==> src/rtl/morse_timer_arbiter_if.sv <==
// morse_timer_arbiter_if: request/status bundle between game controller (master) and slot/round timer (slave)
//   req[3]       level slot requests          game_en   round active
//   pause        freeze request               grant[3]  one-hot slot timer owner
//   done[3]      per-slot expiry flag         busy      slot timer in RUN or HOLD
//   timeout      round time expired           secs_left[6] remaining round seconds
interface morse_timer_arbiter_if;
    logic [2:0] req;
    logic       game_en;
    logic       pause;
    logic [2:0] grant;
    logic [2:0] done;
    logic       busy;
    logic       timeout;
    logic [5:0] secs_left;
    modport master (output req, game_en, pause, input grant, done, busy, timeout, secs_left);
    modport slave  (input req, game_en, pause, output grant, done, busy, timeout, secs_left);
endinterface

==> src/rtl/morse_timer_arbiter.sv <==
// morse_timer_arbiter: shared 3-requester slot timer with fixed-priority arbitration plus an independent round timer
//   clk           rising-edge clock
//   rst           synchronous, active-low reset
//   bus (slave)   req/game_en/pause in; grant/done/busy/timeout/secs_left out
//   Build option TIMER_PAUSE_EN: pause freezes slot counter, game prescaler and secs_left;
//   when undefined the pause input is present but ignored.
module morse_timer_arbiter #(
    parameter int PRESCALE = 50000000,
    parameter int SLOT_SEC = 3,
    parameter int GAME_SEC = 60
) (
    input logic clk,
    input logic rst,
    morse_timer_arbiter_if.slave bus
);
    localparam int SLOT_CYCLES = PRESCALE * SLOT_SEC;
    localparam int CW = (SLOT_CYCLES > 1) ? $clog2(SLOT_CYCLES) : 1;
    localparam int PW = (PRESCALE > 1) ? $clog2(PRESCALE) : 1;
    localparam logic [1:0] IDLE = 2'd0;
    localparam logic [1:0] RUN  = 2'd1;
    localparam logic [1:0] HOLD = 2'd2;

    logic [1:0]    state_q, state_d;
    logic [CW-1:0] cnt_q, cnt_d;
    logic [2:0]    gnt_q, gnt_d, done_q, done_d, pick;
    logic [PW-1:0] pre_q, pre_d;
    logic [5:0]    secs_q, secs_d;
    logic          to_q, to_d, paused, owner_req;

`ifdef TIMER_PAUSE_EN
    assign paused = bus.pause;
`else
    logic unused_pause;
    assign unused_pause = bus.pause;
    assign paused = 1'b0;
`endif

    assign pick = bus.req[0] ? 3'b001 : bus.req[1] ? 3'b010 : bus.req[2] ? 3'b100 : 3'b000;
    assign owner_req = |(bus.req & gnt_q);

    always_comb begin
        state_d = state_q;
        cnt_d   = cnt_q;
        gnt_d   = gnt_q;
        done_d  = done_q;
        case (state_q)
            IDLE: begin
                gnt_d  = pick;
                done_d = 3'b000;
                cnt_d  = (|bus.req) ? CW'(SLOT_CYCLES - 1) : '0;
                state_d = (|bus.req) ? RUN : IDLE;
            end
            RUN: begin
                // abort wins over expiry and over pause
                if (!owner_req) begin
                    state_d = IDLE;
                    gnt_d   = 3'b000;
                    cnt_d   = '0;
                end else if (!paused) begin
                    if (cnt_q == '0) begin
                        done_d  = gnt_q;
                        state_d = HOLD;
                    end else begin
                        cnt_d = cnt_q - 1'b1;
                    end
                end
            end
            HOLD: begin
                if (!owner_req) begin
                    state_d = IDLE;
                    gnt_d   = 3'b000;
                    done_d  = 3'b000;
                end
            end
            default: begin
                state_d = IDLE;
                gnt_d   = 3'b000;
                done_d  = 3'b000;
                cnt_d   = '0;
            end
        endcase
    end

    // secs_left==0 with timeout low marks an unloaded round
    always_comb begin
        pre_d  = pre_q;
        secs_d = secs_q;
        to_d   = to_q;
        if (!bus.game_en) begin
            pre_d  = '0;
            secs_d = '0;
            to_d   = 1'b0;
        end else if (!to_q && secs_q == '0) begin
            pre_d  = '0;
            secs_d = 6'(GAME_SEC);
        end else if (!to_q && !paused) begin
            if (pre_q == PW'(PRESCALE - 1)) begin
                pre_d  = '0;
                secs_d = secs_q - 1'b1;
                to_d   = (secs_q == 6'd1);
            end else begin
                pre_d = pre_q + 1'b1;
            end
        end
    end

    always_ff @(posedge clk) begin
        if (!rst) begin
            state_q <= IDLE;
            cnt_q   <= '0;
            gnt_q   <= 3'b000;
            done_q  <= 3'b000;
            pre_q   <= '0;
            secs_q  <= '0;
            to_q    <= 1'b0;
        end else begin
            state_q <= state_d;
            cnt_q   <= cnt_d;
            gnt_q   <= gnt_d;
            done_q  <= done_d;
            pre_q   <= pre_d;
            secs_q  <= secs_d;
            to_q    <= to_d;
        end
    end

    assign bus.grant     = gnt_q;
    assign bus.done      = done_q;
    assign bus.busy      = (state_q != IDLE);
    assign bus.timeout   = to_q;
    assign bus.secs_left = secs_q;
endmodule
==> src/flat_wrapper.sv <==
// flat-port wrapper written by rule: the top's interface ports become plain ports
module morse_timer_arbiter_flat 
#(
    parameter int PRESCALE = 50000000,
    parameter int SLOT_SEC = 3,
    parameter int GAME_SEC = 60
)
  (clk, rst, bus_req, bus_game_en, bus_pause, bus_grant, bus_done, bus_busy, bus_timeout, bus_secs_left);
  morse_timer_arbiter_if bus_i ();
  input logic clk;
  input logic rst;
  input wire logic [$bits(bus_i.req)-1:0] bus_req;
  input wire logic [$bits(bus_i.game_en)-1:0] bus_game_en;
  input wire logic [$bits(bus_i.pause)-1:0] bus_pause;
  output wire logic [$bits(bus_i.grant)-1:0] bus_grant;
  output wire logic [$bits(bus_i.done)-1:0] bus_done;
  output wire logic [$bits(bus_i.busy)-1:0] bus_busy;
  output wire logic [$bits(bus_i.timeout)-1:0] bus_timeout;
  output wire logic [$bits(bus_i.secs_left)-1:0] bus_secs_left;
  assign bus_i.req = bus_req;
  assign bus_i.game_en = bus_game_en;
  assign bus_i.pause = bus_pause;
  assign bus_grant = bus_i.grant;
  assign bus_done = bus_i.done;
  assign bus_busy = bus_i.busy;
  assign bus_timeout = bus_i.timeout;
  assign bus_secs_left = bus_i.secs_left;
  morse_timer_arbiter #(.PRESCALE(PRESCALE), .SLOT_SEC(SLOT_SEC), .GAME_SEC(GAME_SEC)) u_core (.clk(clk), .rst(rst), .bus(bus_i));
endmodule
==> config.mk <==
export PLATFORM = ihp-sg13g2
export DESIGN_NAME = morse_timer_arbiter_flat
export DESIGN_NICKNAME = d
export VERILOG_FILES = /design/src/rtl/morse_timer_arbiter_if.sv /design/src/rtl/morse_timer_arbiter.sv /design/src/flat_wrapper.sv
export SDC_FILE = /design/constraint.sdc
export NUM_CORES = 1
export LEC_CHECK = 0
export ABC_AREA = 1
export BUFFER_PORTS_ARGS = -buffer_cell sg13g2_buf_4
export CELL_PAD_IN_SITES_DETAIL_PLACEMENT = 0
export CELL_PAD_IN_SITES_GLOBAL_PLACEMENT = 1
export CORE_UTILIZATION = 43
export CTS_BUF_LIST = sg13g2_buf_16
export DETAILED_ROUTE_END_ITERATION = 7
export PLACE_DENSITY_LB_ADDON = 0.2
export SYNTH_ARGS = -nofsm -noshare
export SYNTH_HDL_FRONTEND = slang
export SYNTH_SLANG_ARGS = --single-unit
export TNS_END_PERCENT = 1
==> constraint.sdc <==
create_clock -name clk -period 2.1 [get_ports clk]
set_input_delay 0.42 -clock clk [delete_from_list [all_inputs] [get_ports clk]]
set_output_delay 0.42 -clock clk [all_outputs]
set_load 0.05 [all_outputs]
==> impl_metrics.tcl, run 1 <==
set metrics [dict create \
    status "finished, violations left" \
    violations "fanout limit" \
    initial_core_util_pct 44.7 \
    synthCells 500 \
    diodes 0 \
    dp_hpwl_um 8630 \
    dieArea_sq_mm 0.0269 \
    cts_tree "done" \
    overflow 0 \
    die_x_um 164 \
    finalSetupViolCount 0 \
    ios 21 \
    fill_cells 897 \
    crit_fanout 8 \
    drive_above_1_share_pct 15.6 \
    holdBufCountCts 0 \
    cp-end-kind "flop" \
    drcViolationCount 0 \
    fin_crit_ps 2070 \
    wirelength_um 11600 \
    syn_area_sq_mm 0.00714 \
    wl_per_cell_um 18.0 \
    drv_fanout 1 \
    yosys.area.top_type_share_pct 47.3 \
    grt_antenna_before_repair 0 \
    mostFrequentLayoutCells "inv_1 (80), dfrbpq_1 (69), tiehi (69), nor2_1 (64), nand2_1 (61)" \
    peakVddDrop_mv 17.9 \
    grt_pass1_vias 3572 \
    syn2layout_area_growth_pct 25.7 \
    grt.total_usage_pct 6.39 \
    die_h_um 164 \
    clock_path_buffers 2 \
    instances_no_fill 643 \
    ys.flop_type "dfrbpq_1" \
    grtUsagemetal4_pct 0 \
    vias_per_cell 5.34 \
    cellPowerDensity_mw_per_mm2 418 \
    clk_latency_ps 210 \
    clock_sinks 69 \
    yosysSeqAreaShare_pct 47.3 \
    tap_cells 0 \
    cap_violations 0 \
    post-route-period-util_pct 98.7 \
    ys_warn_count 1 \
    cp.required_ps 2180 \
    report.final.slew_viol_count 0 \
    core_area_sq_mm 0.0160 \
    yosysUniqueCellTypes 30 \
    avgSynthCellArea_sq_um 14.3 \
    antenna_left 0 \
    hold_class "flop to flop" \
    slew_headroom_pct 87.0 \
    clkTransAtPathRegs_ps 20 \
    synth.area.top_cells "dfrbpq_1 (47%), nor2_1 (6.7%), nand2_1 (6.3%), nor3_1 (5.3%), inv_1 (5.3%)" \
    worst_pin_slew_ps 326 \
    rsz0062_at_grt "true" \
    final-hold-violation-count 0 \
    place_congestion 0.436 \
    vias 3432 \
    cellLeakagePower_nw 486 \
    yosys_register_bits 69 \
    critPathLaunchType "flop" \
    yosys.area.top_type "dfrbpq_1" \
    final_common_cell "inv_1" \
    cts_setup_buffers 0 \
    rows 33 \
    cp.arrival_ps 2160 \
    use_metal2_pct 16.1 \
    top_usage_layer "Metal2" \
    placed_cells 615 \
    firstDrtPassIters 4 \
    grt_max_degree 17 \
    htree_levels 4 \
    grt_first_pass_wirelength_um 19800 \
    root_buffer "buf_16" \
    nets 641 \
    cts_made_buffers 17 \
    first_iter_violations 93 \
    max_freq_mhz 482 \
    critPathKind "flop to flop" \
    port_buffers 19 \
    clock_skew_ps 2.60 \
    use_metal3_pct 10.1 \
    setup_tns_ps 0 \
]
[worst paths after layout]
kind / start / slack, ps / cells after the start / end
hold reg to reg: u_core.bus.secs_left[4] / 280 / 1 / u_core.bus.secs_left[4]
setup reg to reg: u_core.cnt_q[0] / 30 / 14 / u_core.cnt_q[4]
setup / recovery: u_core.cnt_q[0] / 30 / 14 / u_core.cnt_q[4]
hold / removal: u_core.bus.secs_left[4] / 280 / 1 / u_core.bus.secs_left[4]
[metrics by stage]
stage                     cell area, sq um  util (%)  setup WS, ps  hold WS [ps]  power, W
after floorplan                       7640         -         -8.30           275   0.00204
after global placement                8080      50.5          1.43           280   0.00210
after detailed placement              8080      50.5        -0.462           280   0.00211
after CTS                             8910      55.7         -3.70           287   0.00379
after global routing                  8970      56.1          -165           295   0.00388
final                                 8970      56.1          26.8           283   0.00375
[what timing repair did]
item	in CTS	in global routing
cloned	0	0
setup endpoints to repair	2	37
resized for setup	0	11
[per-layer routing]
layer	wire [um]	up-vias
Metal5	0	-
Metal2	6550	1489
Metal1	-	1889
Metal3	4770	54
Metal4	236	0
[critical path, cell delays in order, from the launching register on]
cell,delay [ps]
dfrbpq_1,200
nor2_2,80
nand4_1,140
nor3_2,110
nand4_1,170
nor3_2,120
nand4_1,180
nor3_2,130
nand3_1,150
nor3_2,150
buf_2,120
a21oi_2,120
buf_2,160
nand2b_1,70
a21oi_2,50
[cell type report]
| class | count | area [sq um] | area share (%) |
|---|---|---|---|
| Sequential cell | 69 | 3380 | 37.7 |
| Timing Repair Buffer | 63 | 635 | 7.08 |
| Inverter | 69 | 376 | 4.19 |
| Tie cell | 69 | 501 | 5.58 |
| Multi-Input combinational cell | 345 | 3250 | 36.2 |
| Clock inverter | 11 | 59.9 | 0.667 |
| Clock buffer | 17 | 771 | 8.59 |
[Yosys cell counts (10+ instances only)]
| master | number |
|---|---|
| dfrbpq_1 | 69 |
| inv_1 | 69 |
| nor2_1 | 66 |
| nand2_1 | 62 |
| nor3_1 | 42 |
| a21oi_1 | 38 |
| nand2_2 | 22 |
| a21oi_2 | 21 |
| nand2b_1 | 14 |
| o21ai_1 | 13 |
| buf_1 | 11 |
| nand3_1 | 11 |
| nand4_1 | 10 |
[report_power, final]
| part | switching (W) | internal [W] |
|---|---|---|
| clock network | 0.000472 | 0.00118 |
| logic | 0.000151 | 0.0000855 |
| registers | 0.0000257 | 0.00183 |
| total | 0.000649 | 0.00310 |
[state kept, by name, indices dropped and copies added, names as in the netlist]
signal and cells:
u_core.cnt_q 28, u_core.bus.timeout 1, u_core.bus.secs_left 6, u_core.bus.grant 3, u_core.state_q 2, u_core.bus.done 3, u_core.pre_q 26
[cells by family after synthesis]
group | count (synthesis) | synth area share, %
DFF | 69 | 47.3
AOI/OAI and AO/OA | 78 | 11.7
other | 1 | 0.102
and+or+nand+nor | 256 | 30.9
xor gates and xnor gates | 11 | 2.24
buffers and inverters | 85 | 7.70
(Power assumes the default switching activity.)
==> run 2, diff against run 1 <==
--- a/config.mk
+++ b/config.mk
@@ -5,11 +5,11 @@
 export SDC_FILE = /design/constraint.sdc
 export NUM_CORES = 1
 export LEC_CHECK = 0
-export ABC_AREA = 1
+export ABC_CLOCK_PERIOD_IN_PS = 2100
 export BUFFER_PORTS_ARGS = -buffer_cell sg13g2_buf_4
 export CELL_PAD_IN_SITES_DETAIL_PLACEMENT = 0
 export CELL_PAD_IN_SITES_GLOBAL_PLACEMENT = 1
-export CORE_UTILIZATION = 43
+export CORE_UTILIZATION = 44
 export CTS_BUF_LIST = sg13g2_buf_16
 export DETAILED_ROUTE_END_ITERATION = 7
 export PLACE_DENSITY_LB_ADDON = 0.2
==> impl_metrics.tcl, run 2 <==
set metrics [dict create \
    wirelength_um 12000 \
    worstSetupStartpoint "u_core.cnt_q[7]" \
    r2r_cells 7 \
    power_w 0.00373 \
    cp.required_ps 2170 \
    wl_per_cell_um 21.4 \
    max_freq_mhz 589 \
    status "finished, violations left" \
    clkTransAtPathRegs_ps 20 \
    regMostFlops "u_core.cnt_q" \
    initial_core_util_pct 45.0 \
    worst_pin_slew_ps 477 \
    grt.total_usage_pct 6.49 \
    grt_max_degree 17 \
    peakVddDrop_mv 12.7 \
    crit_end "u_core.cnt_q[8]" \
    firstDrtPassIters 4 \
    htree_levels 4 \
    drt-metal2-wl_um 6770 \
    fin_crit_ps 1700 \
    grt_first_pass_wirelength_um 20000 \
    root_buffer "buf_16" \
    dp_hpwl_um 9020 \
    yosys.area.top_type "dfrbpq_1" \
    setup_tns_ps 0 \
    ys.flop_type "dfrbpq_1" \
    vias 3243 \
    cts_made_buffers 17 \
    path_cells "or4_1 -> nor4_1 -> nand4_1 -> buf_1 -> nand2_2 -> o21ai_1 -> a21oi_1" \
    yosys.area.top_type_share_pct 47.6 \
    yosysSeqAreaShare_pct 47.6 \
    cellPowerDensity_mw_per_mm2 437 \
    finalSetupViolCount 0 \
    overflow 0 \
    critPathLaunchType "flop" \
    ys_warn_count 1 \
    violations "fanout limit" \
    tap_cells 0 \
    use_metal3_pct 9.57 \
    rows 33 \
    critPathKind "flop to flop" \
    metal4_wirelength_um 457 \
    cellLeakagePower_nw 498 \
    crit_fanout 8 \
    top_usage_layer "Metal2" \
    yosys-top-cells-count "dfrbpq_1 (69), nor2_1 (56), o21ai_1 (47)" \
    final_util_pct 54.0 \
    use_metal2_pct 17.2 \
    clock_skew_ps 20.9 \
    fill_cells 891 \
    cts_resized 0 \
    hp-start "u_core.cnt_q[20]" \
    slew_headroom_pct 81.0 \
    cts_setup_buffers 0 \
    synthCells 453 \
    vias_per_cell 5.79 \
    yosys_register_bits 69 \
    dieArea_sq_mm 0.0263 \
    grt_antenna_before_repair 0 \
    syn_area_sq_mm 0.00711 \
    cap_violations 0 \
    place_congestion 0.451 \
    synthMostInstantiatedCell "dfrbpq_1" \
    cts_tree "done" \
    grtUsagemetal4_pct 0.121 \
    ios 21 \
    nets 558 \
    path_buf_inv 1 \
    port_buffers 19 \
    diodes 0 \
    report.final.slew_viol_count 0 \
    reg2reg_to "u_core.cnt_q[8]" \
    mostFrequentLayoutCells "dfrbpq_1 (69), tiehi (69), nor2_1 (56), o21ai_1 (47), nand2_1 (39)" \
    routed-wl-metal3_um 4760 \
    instances_no_fill 560 \
    grt_pass1_vias 3327 \
    slowest_stage "nand4_1" \
    post-route-period-util_pct 80.9 \
    clk_latency_ps 220 \
    synth.area.top_cells "dfrbpq_1 (48%), o21ai_1 (6.0%), nor2_1 (5.7%), a21oi_1 (4.8%), nand2_1 (4.0%)" \
    antenna_left 0 \
    die_h_um 162 \
    holdBufCountCts 0 \
    drcViolationCount 0 \
    clock_sinks 69 \
    first_iter_violations 156 \
    syn2layout_area_growth_pct 20.2 \
    clock_path_buffers 2 \
    hold_class "flop to flop" \
    core_area_sq_mm 0.0158 \
    placed_cells 532 \
    cp-end-kind "flop" \
    crit_family "simple AND/OR/NAND/NOR gates" \
    yosysUniqueCellTypes 35 \
    rrSetupSlack_ps 400 \
    avgSynthCellArea_sq_um 15.7 \
    die_x_um 162 \
    largest_register_ffs 28 \
    cp.arrival_ps 1770 \
    slowest_delay_ps 280 \
    rsz0062_at_grt "false" \
    drv_fanout 1 \
    drive_above_1_share_pct 9.29 \
    rr_startpoint "u_core.cnt_q[7]" \
    final-hold-violation-count 0 \
    path_depth 7 \
]
[run 2: cell count changes in the layout (fill, tap and decap cells not counted), moves of 13 or more]
| cell | delta |
|---|---|
| a21oi_2 | -13 |
| nor3_1 | -15 |
| inv_1 | -58 |
| nand2_2 | -21 |
| buf_1 | -19 |
| nand2_1 | -22 |
| o21ai_1 | +34 |
[run 2: how the worst min path moves through the flow]
stage                       end  slack, ps  cells past startpoint
2_1_floorplan  u_core.cnt_q[10]        270                      2
3_3_place_gp   u_core.cnt_q[20]        290                      2
3_5_place_dp   u_core.cnt_q[20]        290                      2
4_1_cts        u_core.cnt_q[26]        290                      2
5_1_grt        u_core.cnt_q[26]        310                      2
6_report       u_core.cnt_q[20]        300                      2
[run 2: worst min-delay path, delay by kind of cell (launching register included)]
family / cells / cell delay, ps
AOI/OAI and AO/OA: 1 / 50
DFF: 1 / 170
and+or+nand+nor: 1 / 40
[run 2: per-stage QoR]
| step | worst slack (ps) | hold slack [ps] | instance area [sq um] |
|---|---|---|---|
| after detailed placement | 312 | 294 | 7710 |
| final | 401 | 300 | 8540 |
| after global routing | 224 | 308 | 8540 |
| after CTS | 406 | 292 | 8540 |
| after floorplan | 633 | 275 | 7600 |
| after global placement | 315 | 292 | 7710 |
[run 2: layer usage]
metal   part of all wire [%]  vias up
Metal4                   3.8        0
Metal5                     0        -
Metal2                    56     1400
Metal3                    40       78
Metal1                     -     1765
[run 2: cell families (layout without fill, tap and decap cells)]
logic type	Yosys count	after routing	share of synthesized area (%)
compound gates	102	102	14.0
xor+xnor	25	25	5.10
buf+inv	37	76	5.05
flops	69	69	47.6
other cells	1	69	0.102
simple gates	219	219	28.2
[run 2: area by class of cell]
type	count	area (sq um)	share of cell area [%]
Clock buffer	17	771	9.03
Inverter	11	59.9	0.701
Multi-Input combinational cell	346	3360	39.4
Clock inverter	11	59.9	0.701
Tie cell	69	501	5.86
Timing Repair Buffer	37	408	4.78
Sequential cell	69	3380	39.6
[run 2: report_power, final]
| part | switching (W) | total [W] | internal (W) |
|---|---|---|---|
| clock network | 0.000468 | 0.00165 | 0.00118 |
| logic | 0.000147 | 0.000224 | 0.0000772 |
| registers | 0.0000278 | 0.00186 | 0.00183 |
==> run 3, diff against run 2 <==
--- a/config.mk
+++ b/config.mk
@@ -5,11 +5,11 @@
 export SDC_FILE = /design/constraint.sdc
 export NUM_CORES = 1
 export LEC_CHECK = 0
-export ABC_CLOCK_PERIOD_IN_PS = 2100
+export ABC_CLOCK_PERIOD_IN_PS = 1800
 export BUFFER_PORTS_ARGS = -buffer_cell sg13g2_buf_4
 export CELL_PAD_IN_SITES_DETAIL_PLACEMENT = 0
 export CELL_PAD_IN_SITES_GLOBAL_PLACEMENT = 1
-export CORE_UTILIZATION = 44
+export CORE_UTILIZATION = 49
 export CTS_BUF_LIST = sg13g2_buf_16
 export DETAILED_ROUTE_END_ITERATION = 7
 export PLACE_DENSITY_LB_ADDON = 0.2
==> constraint.sdc (replaced) <==
create_clock -name clk -period 1.8 [get_ports clk]
set_input_delay 0.36 -clock clk [delete_from_list [all_inputs] [get_ports clk]]
set_output_delay 0.36 -clock clk [all_outputs]
set_load 0.05 [all_outputs]
==> impl_metrics.tcl, run 3 (same netlist as run 2, synthesis figures left out) <==
set metrics [dict create \
    drive_above_1_share_pct 9.70 \
    dp_hpwl_um 8690 \
    slowest_stage "or4_1" \
    wirelength_um 11600 \
    grt_max_degree 17 \
    crit_fanout 8 \
    critPathKind "flop to flop" \
    dieArea_sq_mm 0.0242 \
    setup_tns_ps 0 \
    first_iter_violations 186 \
    die_h_um 155 \
    regMostFlops "u_core.cnt_q" \
    initial_core_util_pct 50.6 \
    overflow 0 \
    clock_sinks 69 \
    rows 31 \
    hold_class "flop to flop" \
    worst_pin_slew_ps 349 \
    clkTransAtPathRegs_ps 20 \
    cts_made_buffers 17 \
    clk_latency_ps 220 \
    instances_no_fill 567 \
    cts_resized 0 \
    path_cells "or4_1 -> nor4_1 -> nand4_1 -> buf_1 -> and2_1 -> buf_4 -> a22oi_1 -> nor2_1" \
    vias 3317 \
    port_buffers 19 \
    finalSetupViolCount 0 \
    core_area_sq_mm 0.0141 \
    cts_tree "done" \
    vias_per_cell 5.85 \
    slew_headroom_pct 86.1 \
    placed_cells 536 \
    ios 21 \
    critPathLaunchType "flop" \
    wl_per_cell_um 20.5 \
    firstDrtPassIters 4 \
    cp.arrival_ps 1720 \
    drv_fanout 1 \
    max_freq_mhz 617 \
    drcViolationCount 0 \
    largest_register_ffs 28 \
    holdBufCountCts 0 \
    fin_crit_ps 1620 \
    clock_path_buffers 2 \
    place_congestion 0.463 \
    placed_area_sq_mm 0.00776 \
    mostFrequentLayoutCells "dfrbpq_1 (69), tiehi (69), nor2_1 (56), o21ai_1 (47), nand2_1 (39)" \
    root_buffer "buf_16" \
    fin_area_sq_mm 0.00861 \
    cts_setup_buffers 0 \
    violations "fanout limit" \
    grt_pass1_vias 3295 \
    cellLeakagePower_nw 387 \
    cp.required_ps 1900 \
    cap_violations 0 \
    cp-end-kind "flop" \
    die_x_um 155 \
    clock_skew_ps 22.2 \
    grt_first_pass_wirelength_um 19600 \
    tap_cells 0 \
    antenna_left 0 \
    htree_levels 4 \
    status "finished, violations left" \
    grt.total_usage_pct 7.07 \
    grt_antenna_before_repair 0 \
    diodes 0 \
    rsz0062_at_grt "false" \
    report.final.slew_viol_count 0 \
    cellPowerDensity_mw_per_mm2 505 \
    final-hold-violation-count 0 \
    nets 565 \
    peakVddDrop_mv 13.7 \
    slowest_delay_ps 270 \
    syn2layout_area_growth_pct 21.1 \
    post-route-period-util_pct 90.0 \
]
## run 3: changes by cell type in the layout (fill, tap and decap cells not counted), sizes merged
cell	change
buf	+7
## run 3: worst paths after layout
| kind | startpoint | to | slack, ps | cells after the start |
|---|---|---|---|---|
| max | u_core.cnt_q[7] | u_core.cnt_q[5] | 180 | 8 |
| min | u_core.cnt_q[10] | u_core.cnt_q[10] | 300 | 2 |
| max reg2reg | u_core.cnt_q[7] | u_core.cnt_q[5] | 180 | 8 |
| min reg2reg | u_core.cnt_q[10] | u_core.cnt_q[10] | 300 | 2 |
## run 3: per-stage QoR
stage	utilization (%)	hold WS, ps	setup slack, ps	total power [W]
after global routing	61.2	307	9.94	0.00450
after global placement	55.2	294	180	0.00244
after CTS	61.1	302	154	0.00438
after floorplan	-	275	333	0.00238
after detailed placement	55.2	294	162	0.00244
final	61.2	297	180	0.00435
## run 3: worst max-delay path: cells and delay by family, from the launching register on
kind	cells	cell delay, ps
buffers and inverters	2	300
and+or+nand+nor	5	900
DFF	1	210
AOI/OAI and AO/OA	1	90
## run 3: power breakdown
part	internal, W	switching, W
clock	0.00138	0.000537
combinational	0.0000913	0.000173
sequential	0.00214	0.0000325
## run 3: per-layer routing
metal   global-route usage [%]  vias up  share of wire [%]  wire length (um)
Metal3                    10.1       87                 39              4480
Metal4                   0.151        2                4.2               491
Metal2                    19.1     1452                 57              6650
Metal5                       0        -               0.11                13
Metal1                       -     1776                  -                 -
## run 3: final cells by class
cell class                      instances  area, sq um
Sequential cell                        69         3380
Clock buffer                           17          771
Clock inverter                         11         59.9
Fill cell                             742         5450
Multi-Input combinational cell        346         3360
Inverter                               11         59.9
Tie cell                               69          501
Timing Repair Buffer                   44          475
